--- config.mk ---
export PLATFORM = asap7
export DESIGN_NAME = fetch_unit
export DESIGN_NICKNAME = d
export VERILOG_FILES = /design/src/rtl/fetch_unit_pkg.sv /design/src/rtl/fetch_queue.sv /design/src/rtl/fetch_unit.sv
export SDC_FILE = /design/constraint.sdc
export NUM_CORES = 1
export LEC_CHECK = 0
export BUFFER_PORTS_ARGS = -buffer_cell BUFx2_ASAP7_75t_R
export CORE_MARGIN = 1.2
export CORE_UTILIZATION = 23
export CORNER = TC
export DETAILED_ROUTE_END_ITERATION = 6
export SETUP_SLACK_MARGIN = 5.0
export SLEW_MARGIN = 10
export SYNTH_ARGS = -nofsm -noshare
export SYNTH_HDL_FRONTEND = slang
export SYNTH_SLANG_ARGS = --single-unit
--- constraint.sdc ---
# times in ps, capacitances in fF
create_clock -name clk -period 472 [get_ports clk]
set_clock_uncertainty 15 [all_clocks]
set_input_delay 47.2 -clock clk [delete_from_list [all_inputs] [get_ports clk]]
set_output_delay 47.2 -clock clk [all_outputs]
set_load 1 [all_outputs]
--- src/rtl/fetch_unit_pkg.sv ---
// fetch_unit_pkg: shared definitions for the instruction-fetch front end,
// control and the pipeline chains.
//   ROM_AWIDTH_DEF - default ROM word-address / PC width
//   IWIDTH_DEF     - default instruction width
//   RESET_PC_DEF   - PC loaded on reset
//   fetch_entry_t  - prefetch queue entry layout {pc, instr}
package fetch_unit_pkg;
  localparam int ROM_AWIDTH_DEF = 8;
  localparam int IWIDTH_DEF     = 16;
  localparam int RESET_PC_DEF   = 0;

  typedef struct packed {
    logic [ROM_AWIDTH_DEF-1:0] pc;
    logic [IWIDTH_DEF-1:0]     instr;
  } fetch_entry_t;
endpackage

--- src/rtl/fetch_queue.sv ---
// fetch_queue: synchronous FIFO of prefetched {pc, instr} entries.
// Ports:
//   clk, rst   - clock, synchronous active-high reset
//   push/data  - write push_data at the tail
//   pop        - drop the head entry
//   flush      - discard all entries (wins over push/pop)
//   head       - head entry (undefined when count == 0)
//   count      - number of valid entries, 0..DEPTH
// The producer guarantees no push while full.
module fetch_queue
  import fetch_unit_pkg::*;
#(
  parameter int DEPTH = 4,
  parameter int W     = ROM_AWIDTH_DEF + IWIDTH_DEF,
  localparam int AW   = $clog2(DEPTH)
) (
  input  logic          clk,
  input  logic          rst,
  input  logic          push,
  input  logic [W-1:0]  push_data,
  input  logic          pop,
  input  logic          flush,
  output logic [W-1:0]  head,
  output logic [AW:0]   count
);
  logic [W-1:0]  mem [DEPTH];
  logic [AW-1:0] wr_ptr;
  logic [AW-1:0] rd_ptr;

  always_ff @(posedge clk) begin
    if (rst || flush) begin
      wr_ptr <= '0;
      rd_ptr <= '0;
      count  <= '0;
    end else begin
      if (push) wr_ptr <= wr_ptr + 1'b1;
      if (pop)  rd_ptr <= rd_ptr + 1'b1;
      case ({push, pop})
        2'b10:   count <= count + 1'b1;
        2'b01:   count <= count - 1'b1;
        default: count <= count;
      endcase
    end
  end

  // Storage carries no reset; validity is tracked by count alone.
  always_ff @(posedge clk) begin
    if (push && !rst && !flush) mem[wr_ptr] <= push_data;
  end

  assign head = mem[rd_ptr];
endmodule

--- src/rtl/fetch_unit.sv ---
// fetch_unit: instruction-fetch front end. Owns the PC, issues reads to a
// synchronous ROM (data one cycle after rom_rd), buffers words in a
// prefetch queue and hands {instr, pc} to decode via valid/ready.
// Redirects flush the queue and kill any in-flight read.
// Ports:
//   clk, rst                 - clock, synchronous active-high reset
//   rom_rd/rom_raddr         - ROM read strobe and word address
//   rom_rdata                - ROM data, valid the cycle after rom_rd
//   redirect/redirect_pc     - flush and restart fetch at redirect_pc
//   o_valid/i_ready          - output handshake
//   o_instr/o_pc/o_pc_plus1  - head instruction, its address, address+1
// Optional: define FETCH_PERF_EN to add o_fetch_cnt (pops) and
// o_bubble_cnt (cycles with i_ready && !o_valid), 16-bit saturating.
module fetch_unit
  import fetch_unit_pkg::*;
#(
  parameter int ROM_AWIDTH = ROM_AWIDTH_DEF,
  parameter int IWIDTH     = IWIDTH_DEF,
  parameter int QDEPTH     = 4,
  parameter logic [ROM_AWIDTH-1:0] RESET_PC = ROM_AWIDTH'(RESET_PC_DEF)
) (
  input  logic                  clk,
  input  logic                  rst,
  output logic                  rom_rd,
  output logic [ROM_AWIDTH-1:0] rom_raddr,
  input  logic [IWIDTH-1:0]     rom_rdata,
  input  logic                  redirect,
  input  logic [ROM_AWIDTH-1:0] redirect_pc,
  output logic                  o_valid,
  input  logic                  i_ready,
  output logic [IWIDTH-1:0]     o_instr,
  output logic [ROM_AWIDTH-1:0] o_pc,
  output logic [ROM_AWIDTH-1:0] o_pc_plus1
`ifdef FETCH_PERF_EN
  ,
  output logic [15:0]           o_fetch_cnt,
  output logic [15:0]           o_bubble_cnt
`endif
);
  localparam int EW = ROM_AWIDTH + IWIDTH;
  localparam int CW = $clog2(QDEPTH) + 1;

  logic [ROM_AWIDTH-1:0] fetch_pc;
  logic [ROM_AWIDTH-1:0] pending_pc;
  logic                  pending;
  logic                  redirect_q;
  logic                  pop;
  logic                  push;
  logic [CW-1:0]         count;
  logic [EW-1:0]         head;
  logic [CW:0]           credit;

  assign o_valid = (count != '0);
  assign pop     = o_valid && i_ready;

  // Slots committed after this edge: queued + in flight - leaving now.
  // Issuing only while this is below QDEPTH makes overflow impossible.
  always_comb begin
    credit = {1'b0, count} + (CW+1)'(pending) - (CW+1)'(pop);
    rom_rd = !rst && !redirect_q && (credit < (CW+1)'(QDEPTH));
  end

  assign rom_raddr = fetch_pc;

  // A redirect at this edge discards the word arriving now, and clearing
  // pending discards the word requested this cycle.
  assign push = pending && !redirect;

  always_ff @(posedge clk) begin
    if (rst) begin
      fetch_pc   <= RESET_PC;
      pending    <= 1'b0;
      pending_pc <= '0;
      redirect_q <= 1'b0;
    end else begin
      redirect_q <= redirect;
      if (redirect) begin
        fetch_pc <= redirect_pc;
        pending  <= 1'b0;
      end else begin
        pending <= rom_rd;
        if (rom_rd) begin
          fetch_pc   <= fetch_pc + 1'b1;
          pending_pc <= fetch_pc;
        end
      end
    end
  end

  fetch_queue #(.DEPTH(QDEPTH), .W(EW)) u_queue (
    .clk       (clk),
    .rst       (rst),
    .push      (push),
    .push_data ({pending_pc, rom_rdata}),
    .pop       (pop),
    .flush     (redirect),
    .head      (head),
    .count     (count)
  );

  // Mask the head so an empty queue presents zeros.
  assign o_pc       = o_valid ? head[EW-1:IWIDTH] : '0;
  assign o_instr    = o_valid ? head[IWIDTH-1:0]  : '0;
  assign o_pc_plus1 = o_pc + 1'b1;

`ifdef FETCH_PERF_EN
  always_ff @(posedge clk) begin
    if (rst) begin
      o_fetch_cnt  <= '0;
      o_bubble_cnt <= '0;
    end else begin
      if (pop && o_fetch_cnt != 16'hFFFF)
        o_fetch_cnt <= o_fetch_cnt + 1'b1;
      if (i_ready && !o_valid && o_bubble_cnt != 16'hFFFF)
        o_bubble_cnt <= o_bubble_cnt + 1'b1;
    end
  end
`endif
endmodule
==> reports/summary.txt, run 1 <==
Synth Warn #: 1
CP Capture Point: o_pc_plus1[7]
Logic pwr share: 12.9%
Flop-to-flop setup slack: 121 ps
Area leader, netlist: DFFHQNx1
Initial Util: 23.36%
Post-synth top area share: 42.75%
Final core occ: 28.08%
Final ANT Viol Nets: 0
Crit path launch type: flop
Clock network power share: 43.3%
Final nets: 799
Worst Hold Launch: rst
Layout area overhead: 20.24%
Syn_area_per_cell: 0.1271 um^2
DRT Wirelength: 1.819 mm
Register bit total from synthesis: 123
Setup CP Type: reg -> out
M4 wire length: 103 um
Cell Int Power: 0.6570 mW
Area of the mapped netlist: 83.91 um^2
Switch share: 23.03%
Post-synthesis sequential area ratio: 42.75%
Leakage: 101.4 nW
Placement Cell Area: 90.48 um^2
Count of cell types in the netlist: 30
Routed len/inst: 1.969 um
PwrDens: 8461 nW/um^2
Via Count: 5752
Final min period: 452.9 ps
TritonRoute pass-1 iters: 3
Fmax achieved: 2.208 GHz
Post-synth top cells: 123 x DFFHQNx1, 88 x AO21x1, 67 x INVx1, 63 x AND2x2, 61 x NAND2x1
Worst-path maximum fanout: 11
Cell count after synthesis: 660
Outcome: completed
Cell count after placement: 833
Total CTS buffers: 17
GRT Util Overall: 4.905%
Vias in the first global route: 5475
Final Non-Filler Cells: 924
Most frequent CP cell: BUFx3
RSZ-0062 raised after global routing: false
Final max-slew violation count: 0
R2R cell count: 8
Top cells by area, synth: DFFHQNx1 43%, AO21x1 9.2%, AND2x2 6.6%
N_diodes: 0
Critical path's largest stage delay: 64 ps
Grt ovf: 0
Detail Placement HPWL: 1.194 mm
Max_cap viols: 0
GPL Wtd Cong: 0.5403
Rows: 70
M3 wire len: 882 um
# clock sinks: 123
Final Cell Area: 100.9 um^2
Fin Setup TNS: 0 ps
CP cell instances: BUFx3 > BUFx3 > OR2x2 > OA211x2 > AO221x1 > OR3x1 > XNOR2x1 > BUFx2
First-pass GRT wire length: 2.841 mm
Sw Pwr: 0.1966 mW
Vias per cell: 6.225
Share of cells above drive strength 1: 42.98%
Async SR Flop Fraction: 0%
Die Span Y: 21.50 um
Peak VDD IR: 2.449 mV
First DRT Iteration DRCs: 91
Max clock buf depth: 2
Root Driver: BUFx4
IO buf count: 69
Core area: 359.3 um^2
Largest net degree at the start of global routing: 69
M2 WL: 761 um
Clock latency on the worst-skew pair: 84 ps
Die Area: 462.3 um^2
Clock H-tree levels: 4
Critical path arrival: 391 ps
Clock transition at the registers of the reported paths: 15 ps
Critical Path RT: 410 ps
WHS: 4.051 ps
Worst hold-check path type: in -> reg
Critical path endpoint category: output port
Most common cell in the netlist: DFFHQNx1
Top FF cell, synth: DFFHQNx1
Slowest-stage cell, CP: DFFHQNx1
Final Hold Fails: 0
CTS tree: built
Worst slew pin tran: 224.4 ps
Post-synthesis net count: 688
Setup violations, final: 0
Seq pwr share: 43.8%
Rel. slew slack: 29.87%
DRC viols: 0
R2r endpoint: rom_raddr[6]
Reg-to-Reg Start: pending
Die X: 21.50 um
Boundary Pins: 70
Fin crit share: 95.95%
==> sequential cells by signal, indices dropped and copies added (netlist names), named ones only <==
name,count
u_queue.count,3
rom_raddr,8
u_queue.rd_ptr,2
u_queue.wr_ptr,2
pending_pc,8
redirect_q,1
u_queue.mem,96
pending,1
==> placed cells by master (no fill, tap or decap), types with 5 or more instances in the layout <==
master,synthesis,routed
OR2x2,9,9
BUFx2,40,119
OA21x2,33,33
DFFHQNx1,123,122
NOR2x1,49,49
INVx1,67,66
OR3x1,8,8
AOI21x1,25,25
OA211x2,45,45
XNOR2x2,6,6
AO21x1,88,88
BUFx10,0,22
AO32x1,5,5
NAND2x1,61,61
BUFx3,4,14
AND3x1,7,7
AND2x2,63,63
==> what timing repair did <==
action	4_1_cts	5_1_grt
hold buffers	48	2
resized for setup	2	0
pin swaps	1	1
setup buffers	6	3
hold endpoints to repair	77	2
setup endpoints to repair	4	1
==> worst min path at each step <==
stage | to | slack [ps] | cells after the start
2_1_floorplan | u_queue.mem[2][16] | 36 | 1
3_3_place_gp | u_queue.mem[1][21] | 37 | 1
3_5_place_dp | u_queue.mem[1][16] | 38 | 1
4_1_cts | rom_raddr[1] | 0.07 | 4
5_1_grt | rom_raddr[2] | 0.6 | 4
6_report | pending_pc[3] | 4 | 4
==> critical path, delay by kind of cell, from the launching register on <==
family          cells  cell delay, ps
flops               1              64
simple gates        2              65
xor+xnor            1              22
compound gates      2              80
buf+inv             3              73
==> logic make-up after synthesis <==
logic type	share of synthesized area, %
AND/OR/NAND/NOR	21.84
AO/OA/AOI/OAI	25.56
flip-flops	42.75
buffers and inverters	7.732
XOR/XNOR	2.120
==> routing by layer <==
layer / up-vias / share of wire [%] / GRT usage, %
M1: 2410 / - / -
M2: 3062 / 42 / 10.68
M3: 205 / 48 / 9.913
M4: 75 / 5.7 / 1.538
M5: 0 / 3.9 / 1.756
M6: 0 / 0 / 0
M7: - / 0 / 0
==> power groups by stage <==
stage	Clock (mW)	Sequential, mW	Combinational (mW)
6_report	0.370	0.374	0.110
5_1_grt	0.385	0.375	0.117
4_1_cts	0.374	0.374	0.111
3_5_place_dp	0	0.383	0.103
3_3_place_gp	0	0.383	0.103
2_1_floorplan	0	0.380	0.0877
==> cell type report <==
cell class / instances / area, um^2
Tap cell: 140 / 4.082
Sequential cell: 123 / 35.90
Timing Repair Buffer: 138 / 10.60
Fill cell: 1605 / 258.4
Clock inverter: 5 / 0.4228
Clock buffer: 27 / 5.380
Inverter: 67 / 2.945
Multi-Input combinational cell: 424 / 41.57
==> per-stage QoR <==
step,setup WS [ps],total power [mW]
floorplan,114.2,0.4677
global placement,64.16,0.4857
detailed placement,61.27,0.4860
CTS,13.39,0.8583
global route,5.184,0.8769
finish,19.12,0.8537
Note: power is estimated with default switching activity, not from simulation.
==> run 2: changes to the inputs <==
Settings changed: CELL_PAD_IN_SITES_DETAIL_PLACEMENT set to 1, CELL_PAD_IN_SITES_GLOBAL_PLACEMENT set to 1, PLACE_DENSITY_LB_ADDON set to 0.1.
==> run 2 against run 1 <==
  * Setup slack worse by 2.8 ps
  * Final cell count grew 0.43%
  * Flip-flop and latch count did not move
  * Clock power rose by 15%
  * First-iteration DRC count down 21%
  * Combinational power barely moved
  * Worst hold slack gained 0.60 ps
  * Critical path depth did not move
  * Largest cell class unchanged
  * Wire length increased by 18%
  * Final area rose by 1.5%
==> reports/summary.txt, run 2 (synthesis results as in run 1) <==
Outcome: completed (unchanged)
Critical Path RT: 410 ps (about the same)
DRT Wirelength: 2.150 mm (was 1.819 mm)
Final ANT Viol Nets: 0 (unchanged)
Final core occ: 28.49% (was 28.08%)
Final Non-Filler Cells: 928 (was 924)
Detail Placement HPWL: 1.450 mm (was 1.194 mm)
First DRT Iteration DRCs: 72 (was 91)
Reg-to-Reg Start: u_queue.count[2] (was pending)
Cell Int Power: 0.7086 mW (was 0.6570 mW)
Commonest non-fill, non-tap cell in the layout: BUFx2 (was DFFHQNx1)
Seq pwr share: 41.1% (was 43.8%)
TritonRoute pass-1 iters: 4 (was 3)
Boundary Pins: 70 (unchanged)
DRC viols: 0 (unchanged)
Switch share: 22.14% (was 23.03%)
Routed len/inst: 2.317 um (was 1.969 um)
Final WS setup: 16.31 ps (was 19.12 ps)
RSZ-0062 raised after global routing: true (was false)
Core area: 359.3 um^2 (unchanged)
Placement Cell Area: 90.72 um^2 (was 90.48 um^2)
Setup CP Type: reg -> out (unchanged)
Setup violations, final: 0 (unchanged)
Commonest non-fill, non-tap cells in the layout: 123 x BUFx2, 122 x DFFHQNx1, 88 x AO21x1 (was 122 x DFFHQNx1, 119 x BUFx2, 88 x AO21x1)
Sw Pwr: 0.2015 mW (was 0.1966 mW)
Initial Util: 23.36% (unchanged)
Peak VDD IR: 3.596 mV (was 2.449 mV)
Largest net degree at the start of global routing: 51 (was 69)
Crit path launch type: flop (unchanged)
Critical path endpoint category: output port (unchanged)
GPL Wtd Cong: 0.5265 (was 0.5403)
Clock latency on the worst-skew pair: 85 ps (was 84 ps)
Worst slew pin tran: 247.1 ps (was 224.4 ps)
Clock H-tree levels: 4 (unchanged)
Vias per cell: 6.391 (was 6.225)
PwrDens: 8891 nW/um^2 (was 8461 nW/um^2)
Critical path arrival: 393 ps (was 391 ps)
Worst Hold Launch: rom_rdata[15] (was rst)
Die Area: 462.3 um^2 (unchanged)
Logic pwr share: 12.2% (was 12.9%)
Root Driver: BUFx4 (unchanged)
Vias in the first global route: 5867 (was 5475)
Layout area overhead: 22.00% (was 20.24%)
Final max-slew violation count: 0 (unchanged)
Top reg by flops: u_queue.mem (unchanged)
Pre-CTS setup slack: 81.99 ps (was 61.27 ps)
Max_cap viols: 0 (unchanged)
Die Span Y: 21.50 um (unchanged)
Via Count: 5931 (was 5752)
IO buf count: 69 (unchanged)
Fmax achieved: 2.194 GHz (was 2.208 GHz)
Rel. slew slack: 22.77% (was 29.87%)
M2 WL: 970 um (was 761 um)
Leakage: 104.2 nW (was 101.4 nW)
GRT Util Overall: 5.722% (was 4.905%)
Rows: 70 (unchanged)
Worst-path maximum fanout: 17 (was 11)
M4 wire length: 89 um (was 103 um)
Total CTS buffers: 17 (unchanged)
Final min period: 455.7 ps (was 452.9 ps)
Max clock buf depth: 2 (unchanged)
Share of cells above drive strength 1: 43.40% (was 42.98%)
Final nets: 803 (was 799)
Worst hold-check path type: in -> reg (unchanged)
First-pass GRT wire length: 3.245 mm (was 2.841 mm)
Fill cells: 1877 (was 1605)
M3 wire len: 1.054 mm (was 882 um)
CTS tree: built (unchanged)
Final Cell Area: 102.4 um^2 (was 100.9 um^2)
Fin crit share: 96.55% (was 95.95%)
N_diodes: 0 (unchanged)
Cell count after placement: 835 (was 833)
Clock transition at the registers of the reported paths: 17 ps (was 15 ps)
Final Hold Fails: 0 (unchanged)
Clock network power share: 46.6% (was 43.3%)
Die X: 21.50 um (unchanged)
Grt ovf: 0 (unchanged)
Largest register FFs: 96 (unchanged)
# clock sinks: 123 (unchanged)
run 2: cell types whose count changed in the layout (fill, tap and decap cells not counted), sizes merged:
cell  change
INV       -2
BUF       +6
run 2: stage by stage:
step / total power [mW] / hold slack [ps] / setup TNS [ps]
finish: 0.9102 / 4.652 / 0
floorplan: 0.4677 / 35.67 / 0
detailed placement: 0.4882 / 37.68 / 0
global route: 0.9371 / 0.7863 / -1.645
CTS: 0.9183 / 0.7243 / 0
global placement: 0.4872 / 37.34 / 0
run 2: worst paths after layout:
check                       end  slack, ps  cells after the start
max               o_pc_plus1[7]         16                      8
min          u_queue.mem[2][15]          5                      4
max reg2reg    u_queue.count[1]        117                      6
min reg2reg  u_queue.mem[2][21]         37                      1
run 2: layout make-up:
cell class / instances / area (um^2) / area share (%)
Clock buffer: 29 / 6.459 / 6.310
Clock inverter: 3 / 0.2479 / 0.2421
Inverter: 67 / 2.945 / 2.877
Multi-Input combinational cell: 424 / 41.63 / 40.66
Sequential cell: 123 / 35.90 / 35.07
Tap cell: 140 / 4.082 / 3.988
Timing Repair Buffer: 142 / 11.11 / 10.85
run 2: routing by layer:
metal | share of wire, % | GRT usage, % | vias up
M2 | 45 | 13.13 | 3297
M4 | 4.1 | 1.681 | 46
M5 | 1.6 | 1.205 | 0
M6 | 0 | 0 | 0
M3 | 49 | 11.72 | 171
M1 | - | - | 2417
M7 | 0 | 0 | -
run 2: critical path, cell delays in order, from the launching register on:
cell,delay (ps)
DFFHQNx3,81
BUFx12f,31
NAND2x1,11
OA211x2,29
AOI21x1,15
OR5x1,61
OR3x1,39
XNOR2x1,22
BUFx3,19
run 2: power groups by stage:
stage	logic, mW	clock network [mW]	registers (mW)
finish	0.111	0.424	0.374
floorplan	0.0877	0	0.380
global placement	0.103	0	0.384
detailed placement	0.104	0	0.384
CTS	0.112	0.431	0.375
global route	0.119	0.443	0.376
run 2: timing repair:
action | in CTS | in global routing
pin swaps | 1 | 4
resized for setup | 4 | 4
setup buffers | 2 | 4
endpoints found under the hold margin | 78 | 1
cloned | 1 | 1
hold buffers | 52 | 1
endpoints found under the setup margin | 2 | 2
==> run 3: changes to the inputs <==
Settings changed: CORE_UTILIZATION 23 to 44.
==> run 3 against run 2 <==
  * Clock power shrank 28%
  * Fmax grew 0.95%
  * Core utilization grew 24 points
  * Flip-flop and latch count is the same
  * Register-to-register slack gained 13 ps
  * Worst hold slack lost 0.12 ps
  * Final area shrank 4.2%
  * Critical endpoint unchanged
  * Largest cell class unchanged
==> reports/summary.txt, run 3 (synthesis results as in run 1) <==
Final ANT Viol Nets: 0 (unchanged)
Peak VDD IR: 2.536 mV (was 3.596 mV)
Fin crit share: 95.64% (was 96.55%)
Layout area overhead: 16.85% (was 22.00%)
Max_cap viols: 0 (unchanged)
Share of cells above drive strength 1: 42.54% (was 43.40%)
Slowest-stage cell, CP: DFFHQNx1 (was DFFHQNx3)
Die X: 16.21 um (was 21.50 um)
Clock transition at the registers of the reported paths: 14 ps (was 17 ps)
CTS tree: built (unchanged)
CP cell instances: OR2x2 > OA211x2 > AO221x2 > OR5x1 > OR3x1 > XNOR2x1 > BUFx2 (was BUFx12f > NAND2x1 > OA211x2 > AOI21x1 > OR5x1 > OR3x1 > XNOR2x1 > BUFx3)
RSZ-0062 raised after global routing: false (was true)
First-pass GRT wire length: 2.956 mm (was 3.245 mm)
Commonest non-fill, non-tap cell in the layout: BUFx2 (unchanged)
Grt ovf: 0 (unchanged)
Final nets: 794 (was 803)
Vias in the first global route: 5870 (was 5867)
Worst slew pin tran: 230.0 ps (was 247.1 ps)
Crit-path leading delay family: simple AND/OR/NAND/NOR gates (unchanged)
GRT Util Overall: 8.746% (was 5.722%)
Die Span Y: 16.21 um (was 21.50 um)
Commonest non-fill, non-tap cells in the layout: 128 x BUFx2, 122 x DFFHQNx1, 88 x AO21x1 (was 123 x BUFx2, 122 x DFFHQNx1, 88 x AO21x1)
Root Driver: BUFx4 (unchanged)
Fill cells: 1307 (was 1877)
GR Layer Usage M2: 20.26% (was 13.13%)
Final Hold Fails: 0 (unchanged)
Total CTS buffers: 17 (unchanged)
Detail Placement HPWL: 1.212 mm (was 1.450 mm)
Critical path arrival: 389 ps (was 393 ps)
Crit path launch type: flop (unchanged)
Critical Path RT: 410 ps (about the same)
Largest register FFs: 96 (unchanged)
Rel. slew slack: 28.13% (was 22.77%)
Initial Util: 45.32% (was 23.36%)
GR Util M4: 2.546% (was 1.681%)
Largest net degree at the start of global routing: 53 (was 51)
TritonRoute pass-1 iters: 3 (was 4)
Routed len/inst: 2.112 um (was 2.317 um)
Setup violations, final: 0 (unchanged)
Rows: 50 (was 70)
Outcome: completed (unchanged)
Pre-CTS setup slack: 56.94 ps (was 81.99 ps)
Vias per cell: 6.854 (was 6.391)
Fmax achieved: 2.215 GHz (was 2.194 GHz)
DRT Wirelength: 1.854 mm (was 2.150 mm)
DRC viols: 0 (unchanged)
Final WS setup: 20.58 ps (was 16.31 ps)
Die Area: 262.7 um^2 (was 462.3 um^2)
Clock latency on the worst-skew pair: 82 ps (was 85 ps)
Final min period: 451.4 ps (was 455.7 ps)
Crit path buffers/inverters: 1 (was 2)
Final core occ: 52.95% (was 28.49%)
IO buf count: 69 (unchanged)
Critical path endpoint category: output port (unchanged)
First DRT Iteration DRCs: 90 (was 72)
Boundary Pins: 70 (unchanged)
Worst hold-check path type: in -> reg (unchanged)
Setup CP Type: reg -> out (unchanged)
Worst-path maximum fanout: 5 (was 17)
Max clock buf depth: 2 (unchanged)
PwrDens: 8068 nW/um^2 (was 8891 nW/um^2)
Final max-slew violation count: 0 (unchanged)
Critical path's largest stage delay: 67 ps (was 81 ps)
# clock sinks: 123 (unchanged)
GPL Wtd Cong: 0.5262 (was 0.5265)
Leakage: 98.27 nW (was 104.2 nW)
FF/Latch Area: 35.90 um^2 (unchanged)
Via Count: 6018 (was 5931)
Most used routing layer: M2 (unchanged)
Core area: 185.2 um^2 (was 359.3 um^2)
N_diodes: 0 (unchanged)
M3 Use GR: 17.61% (was 11.72%)
Fin Setup TNS: 0 ps (unchanged)
Footprint of the multi-input gates: 41.57 um^2 (was 41.63 um^2)
Top reg by flops: u_queue.mem (unchanged)
Clock H-tree levels: 4 (unchanged)
## run 3: report_power, final
part           switching, mW  internal [mW]
clock network          0.117          0.188
logic                 0.0445         0.0660
registers             0.0220          0.353
total                  0.184          0.607
## run 3: area by class of cell
cell class                 instances  area share, %
tap                              100          2.974
timing repair buffer             133          10.28
multi-input combinational        424          42.39
clock inverter                     1        0.07435
inverter                          67          3.004
clock buffer                      30          4.669
sequential                       123          36.61
## run 3: metal layers
layer / share of wire, % / wire, um / vias up
M7: 0 / 0 / -
M6: 0 / 0 / 0
M5: 2.3 / 43 / 0
M4: 5.9 / 110 / 49
M3: 48 / 897 / 217
M2: 43 / 802 / 3353
M1: - / - / 2399
## run 3: worst min-delay path: stages
cell	delay, ps
BUFx2	15
BUFx2	17
AO32x1	18
AO21x1	17
## run 3: per-stage QoR
step                      cell area, um^2  power (mW)  hold WS [ps]  instances
after global placement              89.26      0.4846         37.10        793
final                               98.05      0.7910         4.529        878
after detailed placement            89.26      0.4870         38.92        793
after CTS                           97.74      0.7940        0.5382        874
after floorplan                     83.91      0.4677         35.67        660
after global routing                98.05      0.8129        0.6588        878
## run 3: path summary, 6_finish.rpt
kind,start,end,slack (ps),cells past startpoint
hold / removal,redirect_pc[7],rom_raddr[7],5,4
setup / recovery,flop,o_pc_plus1[7],21,7
setup reg to reg,u_queue.count[2],rom_raddr[6],130,7
hold reg to reg,u_queue.mem[2][21],u_queue.mem[2][21],39,1
## run 3: what timing repair did
action                                 CTS  global route
setup endpoints to repair                4             2
hold buffers                            45             2
endpoints found under the hold margin   76             2
gates resized for setup                  2             0
pin swaps                                2             2
setup buffers                            5             1
cloned                                   0             1
